==> src/rtl/svpwm_pkg.sv <==
// Shared types and constants for the SVPWM duty generator.
package svpwm_pkg;

    // sqrt(3)/2 in Q15
    localparam logic signed [15:0] K_SQRT3_2 = 16'sd28378;

    typedef enum logic [2:0] {
        ST_IDLE,
        ST_PHASE,
        ST_OFFSET,
        ST_DUTY,
        ST_DONE
    } state_t;

    typedef logic [2:0] sector_t;

    // Map N = 4*C + 2*B + A onto the SVPWM sector number; degenerate codes land in sector 1.
    function automatic sector_t sector_from_n(input logic [2:0] n);
        sector_t s;
        case (n)
            3'd3:    s = 3'd1;
            3'd1:    s = 3'd2;
            3'd5:    s = 3'd3;
            3'd4:    s = 3'd4;
            3'd6:    s = 3'd5;
            3'd2:    s = 3'd6;
            default: s = 3'd1;
        endcase
        return s;
    endfunction

endpackage

==> src/rtl/svpwm_sector_decode.sv <==
// Combinational sector decode from the three reference projections.
module svpwm_sector_decode
    import svpwm_pkg::*;
(
    input  logic signed [17:0] vref1,
    input  logic signed [17:0] vref2,
    input  logic signed [17:0] vref3,
    output logic [2:0]         sector
);

    logic [2:0] n;

    // A/B/C are "non-negative" flags, i.e. the inverted sign bits.
    assign n      = {~vref3[17], ~vref2[17], ~vref1[17]};
    assign sector = sector_from_n(n);

endmodule

==> src/rtl/svpwm_duty_gen.sv <==
// SVPWM stage: (alpha, beta) -> sector and min-max-injected compare values.
module svpwm_duty_gen
    import svpwm_pkg::*;
#(
    parameter int PERIOD = 2000,
    parameter int DUTY_W = 12
) (
    input  logic               clk,
    input  logic               rst_n,
    input  logic               in_valid,
    output logic               in_ready,
    input  logic signed [15:0] alpha,
    input  logic signed [15:0] beta,
    output logic               out_valid,
    input  logic               out_ready,
    output logic [2:0]         sector,
    output logic [DUTY_W-1:0]  duty_a,
    output logic [DUTY_W-1:0]  duty_b,
    output logic [DUTY_W-1:0]  duty_c
);

    localparam logic signed [31:0] PERIOD_S = 32'(PERIOD);
    localparam logic signed [31:0] HALF_S   = 32'(PERIOD / 2);

    // Centre the shifted phase voltage on PERIOD/2 and clamp into the counter range.
    function automatic logic [DUTY_W-1:0] scale_clamp(input logic signed [17:0] vx,
                                                       input logic signed [18:0] voff);
        logic signed [19:0]   sum;
        logic signed [31:0]   prod;
        logic signed [31:0]   duty;
        logic [DUTY_W-1:0]    res;
        sum  = 20'(vx) + 20'(voff);
        prod = 32'(sum) * PERIOD_S;
        duty = HALF_S + (prod >>> 16);
        if (duty < 0)
            res = '0;
        else if (duty > PERIOD_S)
            res = DUTY_W'(PERIOD);
        else
            res = DUTY_W'(duty);
        return res;
    endfunction

    state_t             state_q, state_d;
    logic signed [15:0] alpha_q, alpha_d;
    logic signed [15:0] beta_q, beta_d;
    logic signed [17:0] v_q [3];
    logic signed [17:0] v_d [3];
    logic signed [17:0] vref_q [3];
    logic signed [17:0] vref_d [3];
    logic signed [18:0] voff_q, voff_d;
    logic [2:0]         sec_int_q, sec_int_d;
    logic [2:0]         sector_q, sector_d;
    logic [DUTY_W-1:0]  duty_q [3];
    logic [DUTY_W-1:0]  duty_d [3];

    logic signed [31:0] kb, ka;
    logic signed [17:0] a18, b18, q18, p18;
    logic signed [17:0] vmax, vmin;
    logic signed [18:0] vsum;
    logic [2:0]         dec_sector;
    logic [DUTY_W-1:0]  duty_calc [3];

    // Rotation products of the captured sample, truncated to the 18-bit working width.
    always_comb begin
        kb  = 32'(K_SQRT3_2) * 32'(beta_q);
        ka  = 32'(K_SQRT3_2) * 32'(alpha_q);
        q18 = 18'(kb >>> 15);
        p18 = 18'(ka >>> 15);
        a18 = 18'(alpha_q);
        b18 = 18'(beta_q);
    end

    // Extremes of the three phase voltages for zero-sequence injection.
    always_comb begin
        vmax = v_q[0];
        vmin = v_q[0];
        for (int i = 1; i < 3; i++) begin
            if (v_q[i] > vmax) vmax = v_q[i];
            if (v_q[i] < vmin) vmin = v_q[i];
        end
        vsum = 19'(vmax) + 19'(vmin);
    end

    svpwm_sector_decode u_sector_decode (
        .vref1  (vref_q[0]),
        .vref2  (vref_q[1]),
        .vref3  (vref_q[2]),
        .sector (dec_sector)
    );

    genvar gi;
    generate
        for (gi = 0; gi < 3; gi++) begin : g_phase
            assign duty_calc[gi] = scale_clamp(v_q[gi], voff_q);
        end
    endgenerate

    // Next-state and handshake decode; in_ready is pure state decode gated by reset.
    always_comb begin
        state_d   = state_q;
        in_ready  = 1'b0;
        out_valid = 1'b0;
        case (state_q)
            ST_IDLE: begin
                in_ready = ~rst_n;
                if (in_valid) state_d = ST_PHASE;
            end
            ST_PHASE:  state_d = ST_OFFSET;
            ST_OFFSET: state_d = ST_DUTY;
            ST_DUTY:   state_d = ST_DONE;
            ST_DONE: begin
                out_valid = 1'b1;
                if (out_ready) state_d = ST_IDLE;
            end
            default:   state_d = ST_IDLE;
        endcase
    end

    // Datapath register updates, one pipeline step per state.
    always_comb begin
        alpha_d   = alpha_q;
        beta_d    = beta_q;
        v_d       = v_q;
        vref_d    = vref_q;
        voff_d    = voff_q;
        sec_int_d = sec_int_q;
        sector_d  = sector_q;
        duty_d    = duty_q;
        case (state_q)
            ST_IDLE: begin
                if (in_valid) begin
                    alpha_d = alpha;
                    beta_d  = beta;
                end
            end
            ST_PHASE: begin
                v_d[0]    = a18;
                v_d[1]    = -(a18 >>> 1) + q18;
                v_d[2]    = -(a18 >>> 1) - q18;
                vref_d[0] = b18;
                vref_d[1] = p18 - (b18 >>> 1);
                vref_d[2] = -p18 - (b18 >>> 1);
            end
            ST_OFFSET: begin
                voff_d    = -(vsum >>> 1);
                sec_int_d = dec_sector;
            end
            ST_DUTY: begin
                sector_d = sec_int_q;
                duty_d   = duty_calc;
            end
            default: ;
        endcase
    end

    // State and datapath registers; reset discards any sample in flight.
    always_ff @(posedge clk) begin
        if (rst_n) begin
            state_q   <= ST_IDLE;
            alpha_q   <= '0;
            beta_q    <= '0;
            voff_q    <= '0;
            sec_int_q <= '0;
            sector_q  <= '0;
            for (int i = 0; i < 3; i++) begin
                v_q[i]    <= '0;
                vref_q[i] <= '0;
                duty_q[i] <= '0;
            end
        end else begin
            state_q   <= state_d;
            alpha_q   <= alpha_d;
            beta_q    <= beta_d;
            voff_q    <= voff_d;
            sec_int_q <= sec_int_d;
            sector_q  <= sector_d;
            for (int i = 0; i < 3; i++) begin
                v_q[i]    <= v_d[i];
                vref_q[i] <= vref_d[i];
                duty_q[i] <= duty_d[i];
            end
        end
    end

    assign sector = sector_q;
    assign duty_a = duty_q[0];
    assign duty_b = duty_q[1];
    assign duty_c = duty_q[2];

endmodule

==> config.mk <==
export PLATFORM = ihp-sg13g2
export DESIGN_NAME = svpwm_duty_gen
export DESIGN_NICKNAME = d
export VERILOG_FILES = /design/src/rtl/svpwm_pkg.sv /design/src/rtl/svpwm_sector_decode.sv /design/src/rtl/svpwm_duty_gen.sv
export SDC_FILE = /design/constraint.sdc
export NUM_CORES = 2
export LEC_CHECK = 0
export ABC_AREA = 1
export BUFFER_PORTS_ARGS = -buffer_cell sg13g2_buf_1
export CORE_UTILIZATION = 55
export CTS_BUF_LIST = sg13g2_buf_16
export DETAILED_ROUTE_END_ITERATION = 8
export PLACE_DENSITY = 0.74
export SKIP_LAST_GASP = 1
export SLEW_MARGIN = 10
export SYNTH_ARGS = -nofsm -noshare
export SYNTH_HDL_FRONTEND = slang
export SYNTH_SLANG_ARGS = --single-unit
==> constraint.sdc <==
create_clock -name clk -period 4.4 [get_ports clk]
set_clock_uncertainty 0.2 [all_clocks]
set_input_delay 0.66 -clock clk [delete_from_list [all_inputs] [get_ports clk]]
set_output_delay 0.66 -clock clk [all_outputs]
set_load 0.005 [all_outputs]
## Word-level counts from Yosys, hierarchy flattened

Index checks and enable logic that the tools add are counted.

- Register bits: 200
- Input port bits: 36
- Output and inout bits: 41
- Logic and storage cells: 78

- $add $sub $neg: 14
- $mul: 5
- Magnitude comparators: 10
- Eq/ne operators: 11
- Mux-type cells: 16
- Bitwise logic cells: 4
- Reductions and logical operators: 3

Operators with widths:

| kind | count |
|---|---|
| 20-bit by 8-bit multiplier with 28-bit output, second input constant | 3 |
| 12-bit 2-to-1 mux | 6 |
| 18-bit 2-to-1 mux | 4 |
| 15-bit by 16-bit multiplier with 31-bit output, first input constant | 2 |
| 11-bit by 16-bit adder with 17-bit output, first input constant | 3 |
| 17-bit by 12-bit > comparator with 1-bit output, second input constant | 3 |
| 17-bit by 1-bit < comparator with 1-bit output, second input constant | 3 |
| 18-bit by 19-bit adder with 20-bit output | 2 |
| 3-bit case mux with 5 select lines | 2 |
| 16-bit by 19-bit adder with 20-bit output | 1 |
| 18-bit by 18-bit adder with 19-bit output | 1 |
| 18-bit negator with 19-bit output | 1 |
| 18-bit by 17-bit adder with 18-bit output | 1 |
| 18-bit by 16-bit > comparator with 1-bit output | 1 |
| 18-bit > comparator | 1 |
| 18-bit by 16-bit < comparator with 1-bit output | 1 |
| 18-bit < comparator | 1 |
| 15-bit negator with 18-bit output | 1 |
| 17-bit negator with 18-bit output | 1 |
| 17-bit by 15-bit subtractor with 18-bit output | 1 |
| 18-bit by 15-bit subtractor with 18-bit output | 1 |
| 18-bit by 17-bit subtractor with 18-bit output | 1 |
| 3-bit == test, second input constant | 4 |
| 3-bit by 2-bit == test with 1-bit output, second input constant | 3 |
| 7 further kinds | 15 |

## Logic depth before layout (Yosys ltp)

- Depth in word-level cells: 6
- Depth in mapped cells: 66
- Depth with buffers taken out: 64

## Cells and area by module

Synthesis repeated with hierarchy kept, for this count alone.

- Cells, all modules: 6436
- Area total of the unflattened synthesis: 67895.6 um^2

By module, submodules not included:

| module | times used | cells each | area each (um^2) | sequential area each (um^2) |
|---|---|---|---|---|
| svpwm_duty_gen | 1 | 6427 | 67823.0 | 9307.9 |
| svpwm_sector_decode | 1 | 9 | 72.6 | 0.0 |

## Worst setup path after synthesis

OpenSTA, ideal clock, no wires.

- Path kind: reg-to-reg
- Start point: register voff_q[1]
- End point: register duty_q, in the netlist duty_b[1]
- Setup time: 127 ps
- Arrival time: 3993 ps
- Data required time: 4073 ps
- Slack: 80 ps
- Cell stages (with the launch flop): 50
- Path buffers: 5
- Clock period less this slack: 4320 ps
- Cell sequence: dfrbpq_1 buf_16 xor2_1 a21oi_2 a21oi_2 nand2_2 and2_2 a21oi_2 o21ai_1 o21ai_1 nand2_2 a21o_1 nand3_1 nand4_1 buf_2 nand2b_2 nand3b_1 nand2b_1 (+14 left out) nor2_1 nor2b_1 nand2_2 nand2_1 xor2_1 nand2_2 nor2b_2 nand2_2 nor2_2 nand2_2 nand2_1 nand3_1 nand2_2 buf_8 and2_1 buf_8 nand2_1 a21oi_1

- Cells in the longest elaborated chain, start to end: 6
- Elaborated cells on any way between the ends: 7
- Classes of those cells: add/sub (2); mul (1); order compare (2); mux (2)

RTL lines:

| item | RTL line | text |
|---|---|---|
| start: declaration | svpwm_duty_gen.sv:51 | `logic signed [18:0] voff_q, voff_d;` |
| start signal: assignment | svpwm_duty_gen.sv:175 | `voff_q <= voff_d;` |
| 18-bit by 19-bit adder with 20-bit output (*) | svpwm_duty_gen.sv:32 | `sum = 20'(vx) + 20'(voff);` |
| 20-bit by 8-bit multiplier with 28-bit output (*) | svpwm_duty_gen.sv:33 | `prod = 32'(sum) * PERIOD_S;` |
| 11-bit by 16-bit adder with 17-bit output (*) | svpwm_duty_gen.sv:34 | `duty = HALF_S + (prod >>> 16);` |
| 17-bit by 12-bit > comparator with 1-bit output | svpwm_duty_gen.sv:37 | `else if (duty > PERIOD_S)` |
| 12-bit 2-to-1 mux | svpwm_duty_gen.sv:37 |  |
| 12-bit 2-to-1 mux (*) | svpwm_duty_gen.sv:35 | `if (duty < 0)` |
| end signal: indexed assignment | svpwm_duty_gen.sv:181 | `duty_q[i] <= duty_d[i];` |
| end: declaration | svpwm_duty_gen.sv:54 | `logic [DUTY_W-1:0] duty_q [3];` |

Mark *: on every way between the ends. The rest lies on a longest branch, timed or not.
A chain may end at the register's enable or synchronous reset.

## Worst setup path after layout

- Start point: register beta_q[5]
- End point: register v_q[11] in the netlist's numbering

- Cells in the longest elaborated chain, start to end: 2

RTL lines:

| item | RTL line | text |
|---|---|---|
| start: declaration | svpwm_duty_gen.sv:46 | `logic signed [15:0] beta_q, beta_d;` |
| start signal: assignment | svpwm_duty_gen.sv:174 | `beta_q <= beta_d;` |
| 15-bit by 16-bit multiplier with 31-bit output | svpwm_duty_gen.sv:66 | `kb = 32'(K_SQRT3_2) * 32'(beta_q);` |
| 18-bit by 17-bit subtractor with 18-bit output | svpwm_duty_gen.sv:140 | `v_d[2] = -(a18 >>> 1) - q18;` |
| end signal: indexed assignment | svpwm_duty_gen.sv:179 | `v_q[i] <= v_d[i];` |
| end: declaration | svpwm_duty_gen.sv:47 | `logic signed [17:0] v_q [3];` |

No other way between the ends.

==> flow_metrics.env <==
export IMPL_fin_crit_ns=5.03
export IMPL_syn_cell_area_sq_um=62700
export IMPL_cp_end_kind="flop"
export IMPL_grt_use_metal3_pct=18.8
export IMPL_clk_latency_ns=0.30
export IMPL_metal2_length_um=81500
export IMPL_slew_headroom_pct=75.4
export IMPL_cp_arrival_ns=4.99
export IMPL_finalMaxSlewViolations=0
export IMPL_ys_seq_elements=144
export IMPL_die_area_sq_um=139000
export IMPL_layout_commonest_cell="buf_1"
export IMPL_reg2reg_depth=47
export IMPL_busiest_layer="Metal2"
export IMPL_fin_cells=8247
export IMPL_gr_usage_metal2_pct=36.5
export IMPL_startpoint_type="flop"
export IMPL_synthCells=6116
export IMPL_routed_wl_metal3_um=56100
export IMPL_ctsHtreeMaxLevel=5
export IMPL_ios=77
export IMPL_coreArea_sq_um=112000
export IMPL_cts_sinks=144
export IMPL_clk_pin_slew_ns=0.02
export IMPL_tns_ns=-22.13
export IMPL_tightest_slew_ns=0.616
export IMPL_yosysSeqAreaShare_pct=11.3
export IMPL_hold_violations=0
export IMPL_worstSetupPathType="reg2reg"
export IMPL_metal4_length_um=14700
export IMPL_start_util_pct=55.9
export IMPL_hpwlAfterDp_um=117000
export IMPL_cpPeakStageDelay_ns=0.25
export IMPL_grt_max_degree=17
export IMPL_drive_above_1_share_pct=11.7
export IMPL_violations="max-fanout violations, negative setup slack"
export IMPL_avgSynthCellArea_sq_um=10.2
export IMPL_viasPerCell=5.40
export IMPL_fp_dieH_um=373
export IMPL_antenna_cells=0
export IMPL_grt_pass1_vias=40200
export IMPL_cts_buffers=49
export IMPL_grtUsageTotal_pct=13.7
export IMPL_drv_fanout=1
export IMPL_timing_final_crit_share_pct=114
export IMPL_ff2ff_setup_slack_ns=-0.63
export IMPL_drc=0
export IMPL_wl_per_cell_um=18.5
export IMPL_cts_tree="built"
export IMPL_maxCapViolations=0
export IMPL_clockRootBuffer="buf_16"
export IMPL_critPathSlowestCell="xnor2_1"
export IMPL_dp_cells=7792
export IMPL_synth_cell_types=42
export IMPL_drt_iter0_markers=2851
export IMPL_worstPathRequired_ns=4.36
export IMPL_port_buffers=73
export IMPL_cp_max_fo=4
export IMPL_firstDrtPassIters=5
export IMPL_rsz0062_at_grt="true"
export IMPL_wirelength_um=152000
export IMPL_critical_path_top_cell_by_count="buf_1"
export IMPL_place_congestion=0.517
export IMPL_num_rows=88
export IMPL_holdPathEnd="state_q[0]"
export IMPL_hold_depth=1
export IMPL_clockBufferDepth=3
export IMPL_die_w_um=373
export IMPL_r2r_start="beta_q[5]"
export IMPL_final_antenna_net_count=0
export IMPL_nWellTaps=0
export IMPL_yosysWarnings=1
export IMPL_grt_metal4_usage_pct=1.27
export IMPL_grt_pass1_wl_um=238000
export IMPL_syn_to_final_growth_pct=29.3
export IMPL_antenna_found_initial=0
export IMPL_overflow=0
export IMPL_dr_total_vias=44500
export IMPL_status="finished, violations left"
export IMPL_r2r_end="v_q[11]"
export IMPL_mostFrequentLayoutCells="buf_1 (2,055), nand2_1 (1,082), inv_1 (713)"
export IMPL_layout_nets=8269
export IMPL_worst_slack_ns=-0.633
export IMPL_setup_viol_count_final=59
export IMPL_max_freq_ghz=0.199
export IMPL_min_path_type="reg2reg"
export IMPL_min_from="state_q[0]"
[how the worst max path moves through the flow]
stage / start / to / slack (ns) / cells after the start
CTS: beta_q[7] / v_q[16] / -0.35 / 42
finish: beta_q[5] / v_q[11] / -0.63 / 47
global placement: alpha_q[1] / vref_q[17] / -0.19 / 40
detailed placement: voff_q[1] / duty_c[2] / -0.34 / 53
global route: beta_q[5] / v_q[15] / -1.04 / 45
floorplan: voff_q[1] / duty_b[1] / 0.08 / 49
[cell type report]
type / instances / area [sq um]
clock buffer: 49 / 2220
timing repair buffer: 2212 / 17200
multi-input combinational: 4898 / 48800
clock inverter: 16 / 87.1
sequential: 144 / 7110
tie: 147 / 1070
fill: 5603 / 31100
inverter: 781 / 4500
[worst max-delay path: cells and delay by family, from the launching register on]
family                    cells  cell delay [ns]
DFF                           1             0.21
and+or+nand+nor              15             1.10
buffers and inverters        13             0.91
AOI/OAI and AO/OA            10             0.95
xor gates and xnor gates      9             1.48
[timing repair]
| action | CTS | global route |
|---|---|---|
| pin swaps | 229 | 286 |
| endpoints found under the setup margin | 52 | 70 |
| resized for setup | 253 | 239 |
| hold buffers | 0 | 0 |
| cloned | 0 | 0 |
| setup buffers | 300 | 151 |
[routing by layer]
layer   up-vias  share of wire (%)
Metal1    23200                  -
Metal2    19300                 54
Metal3     2047                 37
Metal4        9                9.6
Metal5        -              0.040
[metrics by stage]
stage	setup WS [ns]	cell area [sq um]	hold WS (ns)	utilization, %
finish	-0.633	81000	0.0775	72.3
global placement	-0.192	73900	0.0628	65.9
floorplan	0.0804	63700	0.0519	-
CTS	-0.354	79400	0.0770	70.8
global route	-1.04	81000	0.103	72.3
detailed placement	-0.344	73900	0.0682	65.9
[synthesized netlist by cell type, drive strengths merged]
library cell / number / area, sq um
a21o: 102 / 1300
tielo: 1 / 7.26
tiehi: 1 / 7.26
xor2: 332 / 4820
and2: 98 / 893
nor2: 620 / 4600
nand3b: 49 / 622
o21ai: 300 / 2720
or3: 1 / 12.7
nor2b: 149 / 1370
nand3: 286 / 2590
nand2b: 203 / 1910
and3: 3 / 38.1
dfrbpq: 144 / 7050
a221oi: 5 / 72.6
or2: 28 / 261
nor3: 26 / 243
nand2: 1498 / 11600
inv: 781 / 4440
nand4: 31 / 337
xnor2: 560 / 8130
or4: 1 / 14.5
buf: 291 / 3880
a21oi: 562 / 5270
nor4: 7 / 87.1
a22oi: 37 / 401
[sequential cells by signal, summed over array words and instances (netlist names)]
name	count
v_q	49
voff_q	18
alpha_q	16
beta_q	16
duty_a	11
duty_b	11
duty_c	11
sec_int_q	3
sector	3
state_q	3
vref_q	3
[cells by family after synthesis]
| family | count (synthesis) | synth area share (%) |
|---|---|---|
| and+or+nand+nor | 3000 | 39.2 |
| buffers and inverters | 1072 | 13.3 |
| AOI/OAI and AO/OA | 1006 | 15.6 |
| xor gates and xnor gates | 892 | 20.7 |
| DFF | 144 | 11.3 |
| other | 2 | 0.0232 |
Power is left out: the tool's default activity adds up to more than one toggle a clock period on the data nets, which glitch-free logic cannot reach.
